The PDK used here is ASAP7 with modified .lib files: the timing, capacitance and power values were changed, while the .lef, .gds and wire RC files are unchanged. All results below are for the modified .lib, and differ from what the original PDK gives.

==> src/rtl/vga_timing_gen.sv <==
// VGA raster timing generator: pixel-enable divider, raster counters, sync/blank
// flags, line/frame strobes and a look-ahead fetch coordinate for frame-buffer reads.
module vga_timing_gen #(
  parameter int PIX_DIV = 1,
  parameter int H_AREA  = 800,
  parameter int H_FP    = 40,
  parameter int H_SYNC  = 128,
  parameter int H_BP    = 88,
  parameter int V_AREA  = 600,
  parameter int V_FP    = 1,
  parameter int V_SYNC  = 4,
  parameter int V_BP    = 23,
  parameter bit HS_POL  = 1'b1,
  parameter bit VS_POL  = 1'b1,
  parameter int LEAD    = 2,
  localparam int H_TOTAL = H_AREA + H_FP + H_SYNC + H_BP,
  localparam int V_TOTAL = V_AREA + V_FP + V_SYNC + V_BP,
  localparam int X_W     = $clog2(H_TOTAL),
  localparam int Y_W     = $clog2(V_TOTAL)
) (
  input  logic           CLK_40,
  input  logic           reset,
  input  logic           en,
  output logic           pix_en,
  output logic [X_W-1:0] x_pos,
  output logic [Y_W-1:0] y_pos,
  output logic           hsync,
  output logic           vsync,
  output logic           blank,
  output logic           active,
  output logic           line_start,
  output logic           frame_start,
  output logic [X_W-1:0] fetch_x,
  output logic [Y_W-1:0] fetch_y,
  output logic           fetch_valid
);

  localparam int DIV_W = (PIX_DIV > 1) ? $clog2(PIX_DIV) : 1;
  localparam logic [DIV_W-1:0] DIV_LAST = DIV_W'(PIX_DIV - 1);
  localparam logic [X_W-1:0]   X_LAST   = X_W'(H_TOTAL - 1);
  localparam logic [Y_W-1:0]   Y_LAST   = Y_W'(V_TOTAL - 1);
  // Reset fetch position is the last back-porch pixel advanced by LEAD with frame wrap.
  localparam int FX_RST = (LEAD > 0) ? LEAD - 1 : H_TOTAL - 1;
  localparam int FY_RST = (LEAD > 0) ? 0 : V_TOTAL - 1;
  localparam bit FV_RST = (FX_RST < H_AREA) && (FY_RST < V_AREA);
  localparam int HS_LO  = H_AREA + H_FP;
  localparam int HS_HI  = H_AREA + H_FP + H_SYNC;
  localparam int VS_LO  = V_AREA + V_FP;
  localparam int VS_HI  = V_AREA + V_FP + V_SYNC;

  function automatic logic in_win(input int v, input int lo, input int hi);
    return (v >= lo) && (v < hi);
  endfunction

  logic [DIV_W-1:0] div_q, div_d;
  logic [X_W-1:0]   x_q, x_d, fx_q, fx_d;
  logic [Y_W-1:0]   y_q, y_d, fy_q, fy_d;
  logic             pix_q, ls_q, fs_q, hs_q, vs_q, blank_q, fv_q;
  logic             tick;

  assign tick = en && (div_q == DIV_LAST);

  always_comb begin
    div_d = div_q;
    if (en) div_d = (div_q == DIV_LAST) ? '0 : div_q + 1'b1;
  end

  // Display and fetch pairs share the same wrap rules; only their start points differ.
  always_comb begin
    x_d  = x_q;
    y_d  = y_q;
    fx_d = fx_q;
    fy_d = fy_q;
    if (tick) begin
      if (x_q == X_LAST) begin
        x_d = '0;
        y_d = (y_q == Y_LAST) ? '0 : y_q + 1'b1;
      end else begin
        x_d = x_q + 1'b1;
      end
      if (fx_q == X_LAST) begin
        fx_d = '0;
        fy_d = (fy_q == Y_LAST) ? '0 : fy_q + 1'b1;
      end else begin
        fx_d = fx_q + 1'b1;
      end
    end
  end

  always_ff @(posedge CLK_40) begin
    if (reset) begin
      div_q   <= '0;
      x_q     <= X_LAST;
      y_q     <= Y_LAST;
      fx_q    <= X_W'(FX_RST);
      fy_q    <= Y_W'(FY_RST);
      pix_q   <= 1'b0;
      ls_q    <= 1'b0;
      fs_q    <= 1'b0;
      hs_q    <= ~HS_POL;
      vs_q    <= ~VS_POL;
      blank_q <= 1'b1;
      fv_q    <= FV_RST;
    end else begin
      div_q <= div_d;
      pix_q <= tick;
      ls_q  <= tick && (x_d == '0);
      fs_q  <= tick && (x_d == '0) && (y_d == '0);
      // Flags come from the next-state counters so they align with the new position.
      if (tick) begin
        x_q     <= x_d;
        y_q     <= y_d;
        fx_q    <= fx_d;
        fy_q    <= fy_d;
        hs_q    <= in_win(int'(x_d), HS_LO, HS_HI) ? HS_POL : ~HS_POL;
        vs_q    <= in_win(int'(y_d), VS_LO, VS_HI) ? VS_POL : ~VS_POL;
        blank_q <= !(in_win(int'(x_d), 0, H_AREA) && in_win(int'(y_d), 0, V_AREA));
        fv_q    <= in_win(int'(fx_d), 0, H_AREA) && in_win(int'(fy_d), 0, V_AREA);
      end
    end
  end

  assign pix_en      = pix_q;
  assign x_pos       = x_q;
  assign y_pos       = y_q;
  assign hsync       = hs_q;
  assign vsync       = vs_q;
  assign blank       = blank_q;
  assign active      = ~blank_q;
  assign line_start  = ls_q;
  assign frame_start = fs_q;
  assign fetch_x     = fx_q;
  assign fetch_y     = fy_q;
  assign fetch_valid = fv_q;

endmodule

==> config.mk <==
export PLATFORM = asap7
export DESIGN_NAME = vga_timing_gen
export DESIGN_NICKNAME = d
export VERILOG_FILES = /design/src/rtl/vga_timing_gen.sv
export SDC_FILE = /design/constraint.sdc
export NUM_CORES = 1
export LEC_CHECK = 0
export ABC_AREA = 1
export BC_NLDM_LIB_FILES = /design/modified/asap7sc7p5t_AO_RVT_FF_nldm_211120.lib /design/modified/asap7sc7p5t_INVBUF_RVT_FF_nldm_220122.lib /design/modified/asap7sc7p5t_OA_RVT_FF_nldm_211120.lib /design/modified/asap7sc7p5t_SIMPLE_RVT_FF_nldm_211120.lib /design/modified/asap7sc7p5t_SEQ_RVT_FF_nldm_220123.lib
export BUFFER_PORTS_ARGS = -buffer_cell BUFx2_ASAP7_75t_R
export CORE_MARGIN = 2
export CORE_UTILIZATION = 58
export CORNER = BC
export CTS_CLUSTER_DIAMETER = 15
export DETAILED_ROUTE_END_ITERATION = 8
export PLACE_DENSITY = 0.82
export SETUP_SLACK_MARGIN = 20.0
export SYNTH_ARGS = -nofsm -noshare
export SYNTH_HDL_FRONTEND = slang
export SYNTH_SLANG_ARGS = --single-unit
==> constraint.sdc <==
# times in ps, capacitances in fF
create_clock -name CLK_40 -period 453 [get_ports CLK_40]
set_input_delay 67.95 -clock CLK_40 [delete_from_list [all_inputs] [get_ports CLK_40]]
set_output_delay 67.95 -clock CLK_40 [all_outputs]
set_load 2 [all_outputs]
==> asap7_excerpts/config.mk <==
# From asap7/config.mk (excerpt)
# A value set with ?= is a default, which the design's own settings replace.
export DONT_USE_CELLS          = *x1p*_ASAP7* *xp*_ASAP7*
export DONT_USE_CELLS          += SDF* ICG*
export IO_PLACER_H             ?= M4
export IO_PLACER_V             ?= M5
export PLACE_DENSITY ?= 0.60
export MIN_ROUTING_LAYER       ?= M2
export MIN_CLK_ROUTING_LAYER   ?= M4
export MAX_ROUTING_LAYER       ?= M7
==> asap7_excerpts/tech.lef <==
# From asap7/lef/asap7_tech_1x_201209.lef (excerpt)
LAYER M2
  TYPE ROUTING ;
  DIRECTION HORIZONTAL ;
  WIDTH 0.018 ;
  PITCH 0.045 0.036 ;
END M2
LAYER M3
  TYPE ROUTING ;
  DIRECTION VERTICAL ;
  PITCH 0.036 ;
  WIDTH 0.018 ;
END M3
LAYER M4
  TYPE ROUTING ;
  DIRECTION HORIZONTAL ;
  PITCH 0.048 ;
  WIDTH 0.024 ;
END M4
LAYER M5
  TYPE ROUTING ;
  DIRECTION VERTICAL ;
  PITCH 0.048 ;
  WIDTH 0.024 ;
END M5
LAYER M6
  TYPE ROUTING ;
  DIRECTION HORIZONTAL ;
  PITCH 0.064 ;
  WIDTH 0.032 ;
END M6
LAYER M7
  TYPE ROUTING ;
  DIRECTION VERTICAL ;
  PITCH 0.064 ;
  WIDTH 0.032 ;
  TYPE ROUTING ;
  DIRECTION VERTICAL ;
END M7
# From asap7/lef/asap7sc7p5t_28_R_1x_220121a.lef (excerpt)
SITE asap7sc7p5t
  CLASS CORE ;
  SIZE 0.054 BY 0.270 ;
END asap7sc7p5t
==> asap7_excerpts/setRC.tcl <==
# From asap7/setRC.tcl (excerpt)
# kohm/um and fF/um, for estimates until the routed wires are extracted.
set_layer_rc -layer M2 -resistance 4.62311E-02 -capacitance 1.84542E-01
set_layer_rc -layer M3 -resistance 3.63251E-02 -capacitance 1.53955E-01
set_layer_rc -layer M4 -resistance 2.03083E-02 -capacitance 1.89434E-01
set_layer_rc -layer M5 -resistance 1.93005E-02 -capacitance 1.71593E-01
set_layer_rc -layer M6 -resistance 1.18619E-02 -capacitance 1.76146E-01
set_layer_rc -layer M7 -resistance 1.25311E-02 -capacitance 1.47030E-01
set_wire_rc -signal -resistance 3.23151E-02 -capacitance 1.73323E-01
set_wire_rc -clock -resistance 5.13971E-02 -capacitance 1.44549E-01
==> asap7_excerpts/modified/cells.lib <==
/* Modified .lib (not the original ASAP7 values) */
/* An excerpt, not the whole library; the values are the modified ones that the flow read. Cells:
   for some kinds of gate, the type with the most total area after synthesis. It also covers part of
   the worst setup path after layout. Delay tables are given for some arcs of that path, cut to the
   rows and columns near its slews and loads. Further tables are examples, with their first few
   index points only. All files have the units and conditions of the first. Everything else is left
   out. */
/* /design/modified/asap7sc7p5t_AO_RVT_FF_nldm_211120.lib (modified) */
library (asap7sc7p5t_AO_RVT_FF_nldm_211120) {
  delay_model : table_lookup;
  capacitive_load_unit (1,ff);
  leakage_power_unit : "1pW";
  time_unit : "1ps";
  voltage_unit : "1V";
  input_threshold_pct_fall : 50;
  input_threshold_pct_rise : 50;
  nom_voltage : 0.77;
  output_threshold_pct_fall : 50;
  output_threshold_pct_rise : 50;
  slew_lower_threshold_pct_fall : 10;
  slew_lower_threshold_pct_rise : 10;
  slew_upper_threshold_pct_fall : 90;
  slew_upper_threshold_pct_rise : 90;
  lu_table_template (delay_template_7x7_x1) {
    variable_1 : input_net_transition;
    variable_2 : total_output_net_capacitance;
  }
  cell (AOI21x1_ASAP7_75t_R) {
    area : 0.11664;
    leakage_power () {
      value : 57.3627;
    }
    pin (Y) {
      direction : output;
      function : "(!A1 * !B) + (!A2 * !B)";
      timing () {
        related_pin : "A2";
        timing_sense : negative_unate;
        timing_type : combinational;
        cell_fall (delay_template_7x7_x1) {
          index_1 ("10, 20, 40, 80");
          index_2 ("1.44, 2.88, 5.76");
          values ( \
            "11.8324, 15.9194, 23.9475", \
            "13.9652, 18.498, 26.7814", \
            "17.0709, 22.3412, 31.723", \
            "20.9693, 27.7224, 38.932" \
          );
        }
      }
    }
    pin (A1) {
      direction : input;
      capacitance : 1.06622;
      rise_capacitance : 1.05202;
      fall_capacitance : 1.06622;
    }
    pin (A2) {
      direction : input;
      capacitance : 0.937202;
      rise_capacitance : 0.936402;
      fall_capacitance : 0.937202;
    }
    pin (B) {
      direction : input;
      capacitance : 1.06779;
      rise_capacitance : 1.06779;
      fall_capacitance : 1.06565;
    }
  }
}
/* /design/modified/asap7sc7p5t_INVBUF_RVT_FF_nldm_220122.lib (modified) */
library (asap7sc7p5t_INVBUF_RVT_FF_nldm_211120) {
  lu_table_template (delay_template_7x7_x1) {
    variable_1 : input_net_transition;
    variable_2 : total_output_net_capacitance;
  }
  power_lut_template (power_template_7x7_x1) {
    variable_1 : input_transition_time;
    variable_2 : total_output_net_capacitance;
  }
  cell (BUFx2_ASAP7_75t_R) {
    area : 0.0729;
    leakage_power () {
      value : 43.4893;
    }
    pin (Y) {
      direction : output;
      function : "A";
      timing () {
        related_pin : "A";
        timing_sense : positive_unate;
        timing_type : combinational;
        cell_rise (delay_template_7x7_x1) {
          index_1 ("5, 10");
          index_2 ("1.44, 2.88, 5.76");
          values ( \
            "18.7362, 22.1129, 28.1005", \
            "20.9875, 24.3556, 30.3468" \
          );
        }
      }
    }
    pin (A) {
      direction : input;
      capacitance : 0.450093;
      rise_capacitance : 0.450093;
      fall_capacitance : 0.449831;
    }
  }
  cell (INVx1_ASAP7_75t_R) {
    area : 0.04374;
    leakage_power () {
      value : 15.9819;
    }
    pin (Y) {
      direction : output;
      function : "!A";
      timing () {
        related_pin : "A";
        timing_sense : negative_unate;
        timing_type : combinational;
        cell_rise (delay_template_7x7_x1) {
          index_1 ("40, 80");
          index_2 ("0.72, 1.44");
          values ( \
            "13.8991, 18.4634", \
            "18.6815, 24.9482" \
          );
        }
      }
      internal_power () {
        related_pin : "A";
        rise_power (power_template_7x7_x1) {
          index_1 ("5, 10");
          index_2 ("0.72, 1.44");
          values ( \
            "0.112402, 0.115764", \
            "0.108224, 0.110247" \
          );
        }
      }
    }
    pin (A) {
      direction : input;
      capacitance : 0.622182;
      rise_capacitance : 0.622147;
      fall_capacitance : 0.622182;
    }
  }
}
/* /design/modified/asap7sc7p5t_OA_RVT_FF_nldm_211120.lib (modified) */
library (asap7sc7p5t_OA_RVT_FF_nldm_211120) {
  lu_table_template (delay_template_7x7_x1) {
    variable_1 : input_net_transition;
    variable_2 : total_output_net_capacitance;
  }
  cell (OAI21x1_ASAP7_75t_R) {
    area : 0.11664;
    leakage_power () {
      value : 65.018;
    }
    pin (Y) {
      direction : output;
      function : "(!A1 * !A2) + (!B)";
      timing () {
        related_pin : "A2";
        timing_sense : negative_unate;
        timing_type : combinational;
        cell_fall (delay_template_7x7_x1) {
          index_1 ("20, 40, 80");
          index_2 ("0.72, 1.44, 2.88");
          values ( \
            "13.8868, 16.856, 22.1877", \
            "16.8795, 20.5473, 26.8566", \
            "20.3851, 25.0959, 33.1286" \
          );
        }
      }
    }
    pin (A1) {
      direction : input;
      capacitance : 0.917015;
      rise_capacitance : 0.917015;
      fall_capacitance : 0.906441;
    }
    pin (A2) {
      direction : input;
      capacitance : 0.798401;
      rise_capacitance : 0.797431;
      fall_capacitance : 0.798401;
    }
    pin (B) {
      direction : input;
      capacitance : 1.02038;
      rise_capacitance : 1.01992;
      fall_capacitance : 1.02038;
    }
  }
}
/* /design/modified/asap7sc7p5t_SIMPLE_RVT_FF_nldm_211120.lib (modified) */
library (asap7sc7p5t_SIMPLE_RVT_FF_nldm_250407) {
  lu_table_template (delay_template_7x7) {
    variable_1 : input_net_transition;
    variable_2 : total_output_net_capacitance;
  }
  power_lut_template (power_template_7x7) {
    variable_1 : input_transition_time;
    variable_2 : total_output_net_capacitance;
  }
  cell (AND3x1_ASAP7_75t_R) {
    area : 0.08748;
    cell_leakage_power : 27.7274;
    leakage_power () {
      value : 27.7274;
    }
    pin (Y) {
      direction : output;
      function : "(A * B * C)";
      timing () {
        related_pin : "A";
        timing_sense : positive_unate;
        timing_type : combinational;
        cell_rise (delay_template_7x7) {
          index_1 ("5, 10, 20");
          index_2 ("0.72, 1.44");
          values ( \
            "26.2964, 30.5703", \
            "28.3928, 32.6429", \
            "32.5484, 36.8208" \
          );
        }
      }
    }
    pin (A) {
      direction : input;
      capacitance : 0.450792;
      rise_capacitance : 0.450171;
      fall_capacitance : 0.450792;
    }
    pin (B) {
      direction : input;
      capacitance : 0.422588;
      rise_capacitance : 0.422588;
      fall_capacitance : 0.41488;
    }
    pin (C) {
      direction : input;
      capacitance : 0.445338;
      rise_capacitance : 0.445338;
      fall_capacitance : 0.4371;
    }
  }
  cell (NAND2x1_ASAP7_75t_R) {
    area : 0.08748;
    cell_leakage_power : 46.7346;
    leakage_power () {
      value : 46.7346;
    }
    pin (Y) {
      direction : output;
      function : "(!A) + (!B)";
      internal_power () {
        related_pin : "B";
        rise_power (power_template_7x7) {
          index_1 ("5, 10, 20");
          index_2 ("0.72, 1.44");
          values ( \
            "0.165755, 0.181224", \
            "0.151178, 0.164599", \
            "0.146025, 0.154054" \
          );
        }
      }
    }
    pin (A) {
      direction : input;
      capacitance : 0.712127;
      rise_capacitance : 0.712127;
      fall_capacitance : 0.689905;
    }
    pin (B) {
      direction : input;
      capacitance : 0.713163;
      rise_capacitance : 0.7121;
      fall_capacitance : 0.713163;
    }
  }
  cell (NAND2x2_ASAP7_75t_R) {
    area : 0.1458;
    pin (Y) {
      direction : output;
      function : "(!A) + (!B)";
      timing () {
        related_pin : "A";
        timing_sense : negative_unate;
        timing_type : combinational;
        cell_rise (delay_template_7x7) {
          index_1 ("20, 40, 80");
          index_2 ("1.44, 2.88, 5.76");
          values ( \
            "21.3941, 25.6461, 32.8421", \
            "28.6605, 34.1288, 43.5125", \
            "39.3419, 46.4622, 58.7979" \
          );
        }
      }
    }
    pin (A) {
      direction : input;
      capacitance : 1.3854;
      rise_capacitance : 1.3854;
      fall_capacitance : 1.34389;
    }
    pin (B) {
      direction : input;
      capacitance : 1.46636;
      rise_capacitance : 1.46385;
      fall_capacitance : 1.46636;
    }
  }
  cell (NAND3x1_ASAP7_75t_R) {
    area : 0.16038;
    pin (Y) {
      direction : output;
      function : "(!A) + (!B) + (!C)";
      timing () {
        related_pin : "B";
        timing_sense : negative_unate;
        timing_type : combinational;
        cell_rise (delay_template_7x7) {
          index_1 ("20, 40");
          index_2 ("0.72, 1.44, 2.88");
          values ( \
            "24.3819, 28.358, 35.3752", \
            "32.42, 37.5261, 46.372" \
          );
        }
      }
    }
    pin (A) {
      direction : input;
      capacitance : 0.937649;
      rise_capacitance : 0.934738;
      fall_capacitance : 0.937649;
    }
    pin (B) {
      direction : input;
      capacitance : 0.912094;
      rise_capacitance : 0.912094;
      fall_capacitance : 0.882473;
    }
    pin (C) {
      direction : input;
      capacitance : 0.880051;
      rise_capacitance : 0.880051;
      fall_capacitance : 0.847249;
    }
  }
  cell (NOR2x1_ASAP7_75t_R) {
    area : 0.08748;
    cell_leakage_power : 19.7253;
    leakage_power () {
      value : 19.7253;
    }
    pin (Y) {
      direction : output;
      function : "(!A * !B)";
    }
    pin (A) {
      direction : input;
      capacitance : 1.11123;
      rise_capacitance : 1.07381;
      fall_capacitance : 1.11123;
    }
    pin (B) {
      direction : input;
      capacitance : 1.12627;
      rise_capacitance : 1.12627;
      fall_capacitance : 1.12427;
    }
  }
  cell (NOR2x2_ASAP7_75t_R) {
    area : 0.1458;
    pin (Y) {
      direction : output;
      function : "(!A * !B)";
      timing () {
        related_pin : "A";
        timing_sense : negative_unate;
        timing_type : combinational;
        cell_fall (delay_template_7x7) {
          index_1 ("40, 80");
          index_2 ("2.88, 5.76");
          values ( \
            "32.6085, 42.3448", \
            "42.3923, 55.2041" \
          );
        }
      }
    }
    pin (A) {
      direction : input;
      capacitance : 2.15048;
      rise_capacitance : 2.07956;
      fall_capacitance : 2.15048;
    }
    pin (B) {
      direction : input;
      capacitance : 2.27111;
      rise_capacitance : 2.27111;
      fall_capacitance : 2.26681;
    }
  }
  cell (OR4x1_ASAP7_75t_R) {
    area : 0.10206;
    cell_leakage_power : 47.8031;
    leakage_power () {
      value : 47.8031;
    }
    pin (Y) {
      direction : output;
      function : "(A) + (B) + (C) + (D)";
      timing () {
        related_pin : "A";
        timing_sense : positive_unate;
        timing_type : combinational;
        cell_rise (delay_template_7x7) {
          index_1 ("5, 10, 20");
          index_2 ("0.72, 1.44, 2.88");
          values ( \
            "12.5864, 15.1851, 20.0589", \
            "14.3848, 16.9866, 21.8746", \
            "16.8637, 19.5175, 24.4471" \
          );
        }
      }
    }
    pin (A) {
      direction : input;
      capacitance : 0.505836;
      rise_capacitance : 0.505836;
      fall_capacitance : 0.504643;
    }
    pin (B) {
      direction : input;
      capacitance : 0.472507;
      rise_capacitance : 0.463651;
      fall_capacitance : 0.472507;
    }
    pin (C) {
      direction : input;
      capacitance : 0.471497;
      rise_capacitance : 0.461743;
      fall_capacitance : 0.471497;
    }
    pin (D) {
      direction : input;
      capacitance : 0.485441;
      rise_capacitance : 0.474836;
      fall_capacitance : 0.485441;
    }
  }
  cell (XOR2x2_ASAP7_75t_R) {
    area : 0.16038;
    cell_leakage_power : 55.202;
    leakage_power () {
      value : 55.202;
    }
    pin (Y) {
      direction : output;
      function : "(A * !B) + (!A * B)";
      timing () {
        related_pin : "A";
        timing_sense : non_unate;
        timing_type : combinational;
        cell_rise (delay_template_7x7) {
          index_1 ("5, 10");
          index_2 ("1.44, 2.88");
          values ( \
            "29.3386, 32.6221", \
            "31.2022, 34.491" \
          );
        }
      }
    }
    pin (A) {
      direction : input;
      capacitance : 0.806619;
      rise_capacitance : 0.744162;
      fall_capacitance : 0.806619;
    }
    pin (B) {
      direction : input;
      capacitance : 0.876209;
      rise_capacitance : 0.876209;
      fall_capacitance : 0.870912;
    }
  }
}
/* /design/modified/asap7sc7p5t_SEQ_RVT_FF_nldm_220123.lib (modified) */
library (asap7sc7p5t_SEQ_RVT_FF_nldm_220123) {
  lu_table_template (delay_template_7x7) {
    variable_1 : input_net_transition;
    variable_2 : total_output_net_capacitance;
  }
  power_lut_template (passive_power_template_7x1) {
    variable_1 : input_transition_time;
  }
  cell (DFFHQNx1_ASAP7_75t_R) {
    area : 0.2916;
    leakage_power () {
      value : 54.2513;
    }
    pin (QN) {
      direction : output;
      function : "IQN";
      timing () {
        related_pin : "CLK";
        timing_sense : non_unate;
        timing_type : rising_edge;
        cell_rise (delay_template_7x7) {
          index_1 ("20, 40");
          index_2 ("2.88, 5.76, 11.52, 23.04");
          values ( \
            "54.138, 64.715, 83.2251, 118.494", \
            "58.4416, 69.0173, 87.5272, 122.801" \
          );
        }
      }
    }
    pin (CLK) {
      direction : input;
      capacitance : 0.349747;
      rise_capacitance : 0.346691;
      fall_capacitance : 0.349747;
      internal_power () {
        when : "(!D * !QN)";
        fall_power (passive_power_template_7x1) {
          index_1 ("5, 10, 20");
          values ( \
            "0.598549, 0.593718, 0.589418" \
          );
        }
      }
    }
    pin (D) {
      direction : input;
      capacitance : 0.416305;
      rise_capacitance : 0.416305;
      fall_capacitance : 0.414902;
    }
    ff (IQN,IQNN) {
      clocked_on : "CLK";
      next_state : "!D";
    }
  }
}
The following results are with the modified .lib, not the original.
== Yosys cells after proc, flatten, opt, wreduce, memory -nomap -nowiden ==
Cells that the tools add are included.
W data, S select, Z words.

* RAM bits: 0
* ROM bits: 0
* Logic and storage cells: 54
* Latch bits: 0
* Flip-flop bits (word level): 50
* Memories kept: 0
* Output and inout port bits: 50
* Bits of input ports: 3

* Order comparisons: 8
* Bitwise gates (word level): 2
* Shift-type cells: 0
* Eq/ne operators: 4
* Multiply operators: 0
* Reductions and logical operators: 10
* Add/subtract/negate cells: 5
* Multiplexer cells: 13
* Divide/modulo/power cells: 0

{| class="wikitable"
|+ Operators by type and width
! operator !! count
|-
| $mux W10 || 6
|-
| $mux W11 || 4
|-
| $lt A11 B10 Y1 const B || 3
|-
| $lt A10 B10 Y1 const B || 3
|-
| $add A11 B1 Y11 const B || 2
|-
| $eq A11 B11 Y1 const B || 2
|-
| $add A10 B1 Y10 const B || 2
|-
| $eq A10 B10 Y1 const B || 2
|-
| $ge A11 B10 Y1 const B || 1
|-
| $logic_not A11 Y1 || 1
|-
| $ge A10 B10 Y1 const B || 1
|-
| $logic_not A10 Y1 || 1
|-
| $logic_and A1 B1 Y1 || 7
|-
| $mux W1 || 3
|-
| $not A1 Y1 || 2
|-
| $add A1 B1 Y1 const B || 1
|-
| $logic_not A1 Y1 || 1
|}

== Depth between registers and ports, before layout ==
* Word-level depth: 7
* Mapped depth: 14
* Mapped depth without buffers: 13

== Least setup slack after synthesis ==
Ideal clock, no wire load.

* Kind: input to register
* From: input en
* To: register hs_q, in the netlist hsync
* Required time: 444.2 ps
* Library setup time: 8.8 ps
* Stages: 12
* Arrival time: 332.9 ps
* Buffers on the path: 2
* Setup slack: 111.3 ps
* Path through: BUFx6f NAND2x2 INVx2 NAND2x2 OR4x1 INVx1 NAND2x1 NAND2x2 NOR2x1 AND2x2 AO32x1 BUFx2

* Word-level cells in the longest chain between the ends: 5
* Elaborated cells on any way between the ends: 6
* Classes of those cells: order compare: 2; mux: 2; reduce/logical: 2

{| class="wikitable"
|+ Ends and longest elaborated chain
! item !! line !! source
|-
| from (decl) || 23 || <nowiki>input logic en,</nowiki>
|-
| $logic_and A1 B1 Y1 (*) || 61 || <nowiki>assign tick = en && (div_q == DIV_LAST);</nowiki>
|-
| $mux W11 || 74 || <nowiki>if (tick) begin</nowiki>
|-
| $ge A11 B10 Y1 or $lt A11 B10 Y1 (tied branches) || 52 || <nowiki>return (v >= lo) && (v < hi);</nowiki>
|-
| $logic_and A1 B1 Y1 || 52 ||
|-
| $mux W1 || 115 || <nowiki>hs_q <= in_win(int'(x_d), HS_LO, HS_HI) ? HS_POL : ~HS_POL;</nowiki>
|-
| to (signal assigned) || 100 || <nowiki>hs_q <= ~HS_POL;</nowiki>
|-
| to (signal assigned) || 115 ||
|-
| to (decl) || 58 || <nowiki>logic pix_q, ls_q, fs_q, hs_q, vs_q, blank_q, fv_q;</nowiki>
|}

Every way passes the cells marked *; elsewhere a longest branch is shown, timed or not.
A chain may end at the register's enable or synchronous reset.

== Final worst setup path ==
* From: register y_q[0], in the netlist y_pos[0]
* To: register vs_q, in the netlist vsync

* Word-level cells in the longest chain between the ends: 7
* Elaborated cells on any way between the ends: 9
* Classes of those cells: add/sub: 1; order compare: 2; eq/ne: 1; mux: 4; reduce/logical: 1

{| class="wikitable"
|+ Ends and longest elaborated chain
! item !! line !! source
|-
| from (decl) || 57 || <nowiki>logic [Y_W-1:0] y_q, y_d, fy_q, fy_d;</nowiki>
|-
| from (signal assigned) || 112 || <nowiki>y_q <= y_d;</nowiki>
|-
| $add A10 B1 Y10 or $eq A10 B10 Y1 (tied branches) || 77 || <nowiki>y_d = (y_q == Y_LAST) ? '0 : y_q + 1'b1;</nowiki>
|-
| $mux W10 || 77 ||
|-
| $mux W10 || 75 || <nowiki>if (x_q == X_LAST) begin</nowiki>
|-
| $mux W10 (*) || 74 ||
|-
| $ge A10 B10 Y1 or $lt A10 B10 Y1 (tied branches) || 52 ||
|-
| $logic_and A1 B1 Y1 (*) || 52 ||
|-
| $mux W1 (*) || 116 || <nowiki>vs_q <= in_win(int'(y_d), VS_LO, VS_HI) ? VS_POL : ~VS_POL;</nowiki>
|-
| to (signal assigned) || 101 || <nowiki>vs_q <= ~VS_POL;</nowiki>
|-
| to (signal assigned) || 116 ||
|-
| to (decl) || 58 ||
|}

Marked as above.

== The excerpt's cells in the synthesized netlist ==
{| class="wikitable"
|+ Cells by type
! library cell !! count !! total area (um^2)
|-
| DFFHQNx1 || 49 || 14.288
|-
| NAND2x1 || 57 || 4.986
|-
| INVx1 || 72 || 3.149
|-
| XOR2x2 || 15 || 2.406
|-
| NOR2x1 || 27 || 2.362
|-
| OR4x1 || 22 || 2.245
|-
| OAI21x1 || 17 || 1.983
|-
| AOI21x1 || 16 || 1.866
|-
| NAND3x1 || 7 || 1.123
|-
| NAND2x2 || 7 || 1.021
|-
| NOR2x2 || 6 || 0.875
|-
| BUFx2 || 10 || 0.729
|-
| AND3x1 || 8 || 0.700
|-
| types not in the excerpt (19) || 91 || 8.719
|-
| total || 404 || 46.452
|}

== Worst setup path after layout, arc by arc ==
Loads are pin plus wire capacitance. Wire resistance can move a delay away from a plain table lookup.

* Kind: register to register
* Clock arrival at the launching flip-flop: 57.1 ps

{| class="wikitable"
|+ Arc by arc
! library cell !! pins !! edges !! input wire delay (ps) !! input transition (ps) !! fanout !! output load (fF) !! arc delay (ps)
|-
| DFFHQNx1 || CLK->QN || rise->rise || 0.0 || 38.1 || 5 || 6.06 || 69.4
|-
| NOR2x2 || A->Y || rise->fall || 0.3 || 51.7 || 4 || 4.00 || 39.5
|-
| NAND2x2 || A->Y || fall->rise || 0.2 || 45.2 || 3 || 3.72 || 38.5
|-
| NOR2x2 || A->Y || rise->fall || 0.4 || 42.7 || 4 || 4.68 || 39.3
|-
| INVx1 || A->Y || fall->rise || 0.5 || 46.0 || 2 || 1.37 || 18.9
|-
| NAND2x1 || A->Y || rise->fall || 0.1 || 22.8 || 1 || 0.86 || 14.3
|-
| OAI21x1 || A2->Y || fall->rise || 0.1 || 15.3 || 1 || 1.00 || 17.5
|-
| AOI21x1 || A2->Y || rise->fall || 0.1 || 26.2 || 4 || 3.16 || 20.4
|-
| NAND3x1 || B->Y || fall->rise || 0.4 || 39.7 || 2 || 2.28 || 42.4
|-
| NOR2x1 || B->Y || rise->fall || 0.3 || 47.5 || 1 || 0.75 || 23.0
|-
| NAND2x1 || B->Y || fall->rise || 0.1 || 26.2 || 1 || 0.87 || 20.4
|-
| OAI21x1 || A2->Y || rise->fall || 0.1 || 22.2 || 1 || 0.53 || 13.4
|}

* Arrival time: 416.8 ps
* Required time: 507.5 ps
* Setup slack: 90.7 ps

The following results are with the modified .lib, not the original.
==> flow_summary.ini <==
[status]
status = finished, final reports clean

[power]
p_leak_nw = 17.8
p_per_area_mw_per_mm2 = 6780
max-vdd-ir-drop_v = 0.00208

[die]
fp.dieArea_sq_um = 168
die_w_microns = 12.9
core_sq_um = 76.5
rows = 32
start_util = 0.607
die_y_microns = 12.9
io_pins = 53

[timing]
finalCritPeriodShare = 0.800
clock.fmax_mhz = 2760
final.min_clock_period_ps = 362
slew_headroom = 0.658
tightestPinTransition_ps = 109
timing.hold.ws_ps = 51.6
hold_viol_final = 0
rsz0062_at_grt = no
setup_viol = 0
slew_violations = 0
tns_ps = 0
clock_skew_ps = 4.75

[global_route]
grt_start_max_net_pins = 24
grt_pass1_wl_microns = 1500
grt-ovfl-total = 0
grt_use_total = 0.0677
grt_pass1_vias = 3111

[cts]
cts_tree = built
clock_sinks = 49
cts_max_level = 2
clk-insertion-delay-late_ps = 57
clk_pin_slew_ps = 38
numCtsBuffers = 5
clockRootBuffer = BUFx2
cts_setup_buffers = 0
cts_hold_buf = 0
clock_path_buffers = 2
ctsResizeCount = 0

[critical_path]
critPathRequiredTime_ps = 507
cp-end-kind = flop
start_kind = flop
cp_data_arrival_time_ps = 417
rrSetupSlack_ps = 91
slowest_stage = DFFHQNx1
cpPeakStageDelay_ps = 69
cp_max_fo = 5
worstSetupPathType = flop to flop
cp_cell_sequence = NOR2x2 > NAND2x2 > NOR2x2 > INVx1 > NAND2x1 > OAI21x1 > AOI21x1 > NAND3x1 > NOR2x1 > NAND2x1 > OAI21x1

[cells_and_area]
nets = 452
fillers = 427
drive_above_1_share = 0.291
post_layout_nonfiller_instances = 514
n_antenna_cell = 0
synthToLayoutAreaGrowth_pct = 11.2
fin_util = 0.675

[place]
port_buffers = 52
place_congestion = 0.595
dp_cells = 506
detailed_place_hpwl_microns = 743

[detailed_routing]
via_count = 3356
post_drt_wl_per_cell_microns = 1.79
routed_wl_microns = 918
firstDrtPassIters = 4
drt_drc_violations_left = 0
drt_iter0_markers = 83
viasPerCell = 6.53
ant_nets = 0

[yosys]
yosys_register_bits = 49
syn_area_sq_um = 46.5
syn-num-nets = 407
ys_seq_area_frac = 0.308
ys_types = 32
ys_warn_count = 1
avgSynthCellArea_sq_um = 0.115
syn_inst = 404

[run]
maxCapViolCount = 0

[hold_path]
min_path_type = primary input to flop
[path summary, 6_finish.rpt]
path	from	endpoint	depth (start not counted)
worst max-delay path	y_pos[0]	vsync	11
worst max register to register	y_pos[0]	vsync	11
worst min-delay path	en	x_pos[0]	3
worst min register to register	fetch_y[1]	fetch_y[1]	1
[Yosys cell counts]
cell type,instances,area (sq um)
BUFx4f,1,0.117
AND4x1,2,0.204
XOR2x2,15,2.41
NOR2x2,6,0.875
AO21x1,18,1.57
AOI22x1,1,0.146
BUFx2,10,0.729
OR3x1,10,0.875
NAND2x2,7,1.02
OA21x2,6,0.612
INVx3,1,0.0729
OR2x2,15,1.31
NOR2x1,27,2.36
OR5x1,7,0.816
BUFx6f,2,0.292
DFFHQNx1,49,14.3
AO32x1,2,0.233
OR4x1,22,2.25
OAI21x1,17,1.98
AOI21x1,16,1.87
AND3x1,8,0.700
BUFx3,4,0.350
OA211x2,1,0.117
NAND3x1,7,1.12
AOI211x1,2,0.350
INVx2,11,0.642
AOI221x1,2,0.408
XNOR2x2,1,0.160
NAND2x1,57,4.99
INVx1,72,3.15
AND2x2,4,0.350
INVx4,1,0.0875
[where the power goes]
part	internal, W	switching, W
Clock	0.0000308	0.0000422
Sequential	0.000145	0.0000125
Combinational	0.0000467	0.0000735
Total	0.000222	0.000128
[cells by family after synthesis]
group / synth area share
buf+inv: 0.117
xor+xnor: 0.0552
compound gates: 0.157
flops: 0.308
simple gates: 0.363
[sequential cells by signal, summed over array words and instances, names as in the netlist]
register,count
fetch_y,10
vsync,1
fetch_x,11
y_pos,10
fetch_valid,1
line_start,1
blank,1
frame_start,1
hsync,1
pix_en,1
x_pos,11
[cell type report]
cell class	count	area [sq um]	area share
multi-input cells	253	26.7	0.518
flip-flops and latches	49	14.3	0.277
repair buffers	55	4.05	0.0785
inverters	85	3.95	0.0765
well taps	64	1.87	0.0361
clock buffers	7	0.671	0.0130
clock inverters	1	0.0875	0.00169
[routing by layer]
metal	vias up	routed length, microns	global-route usage
M7	-	0	0
M6	0	0	0
M5	0	29	0.0154
M4	48	89	0.0219
M3	188	457	0.141
M2	1750	340	0.148
M1	1370	-	-
[metrics by stage]
step / cell area (sq um) / setup slack, ps / total power (W)
CTS: 51.6 / 93.7 / 0.000351
floorplan: 46.5 / 111 / 0.000262
finish: 51.6 / 90.7 / 0.000350
detailed placement: 50.9 / 91.9 / 0.000282
global placement: 50.9 / 98.8 / 0.000280
global route: 51.6 / 72.7 / 0.000364
[layout by cell type, fill, tap and decap left out, types with 8 or more instances in the layout]
| master | netlist | final |
|---|---|---|
| BUFx2 | 10 | 58 |
| OR3x1 | 10 | 10 |
| INVx1 | 72 | 72 |
| NAND2x1 | 57 | 57 |
| NOR2x1 | 27 | 27 |
| OR4x1 | 22 | 22 |
| OAI21x1 | 17 | 17 |
| XOR2x2 | 15 | 15 |
| OR2x2 | 15 | 15 |
| INVx2 | 11 | 11 |
| AOI21x1 | 16 | 16 |
| AND3x1 | 8 | 8 |
| AO21x1 | 18 | 18 |
| DFFHQNx1 | 49 | 49 |
[worst max-delay path, delay by kind of cell, from the launching register on]
family / cells / cell delay (ps)
AO/OA/AOI/OAI: 3 / 51
buffers and inverters: 1 / 19
flip-flops: 1 / 69
AND/OR/NAND/NOR: 7 / 217
(Power assumes the default switching activity.)
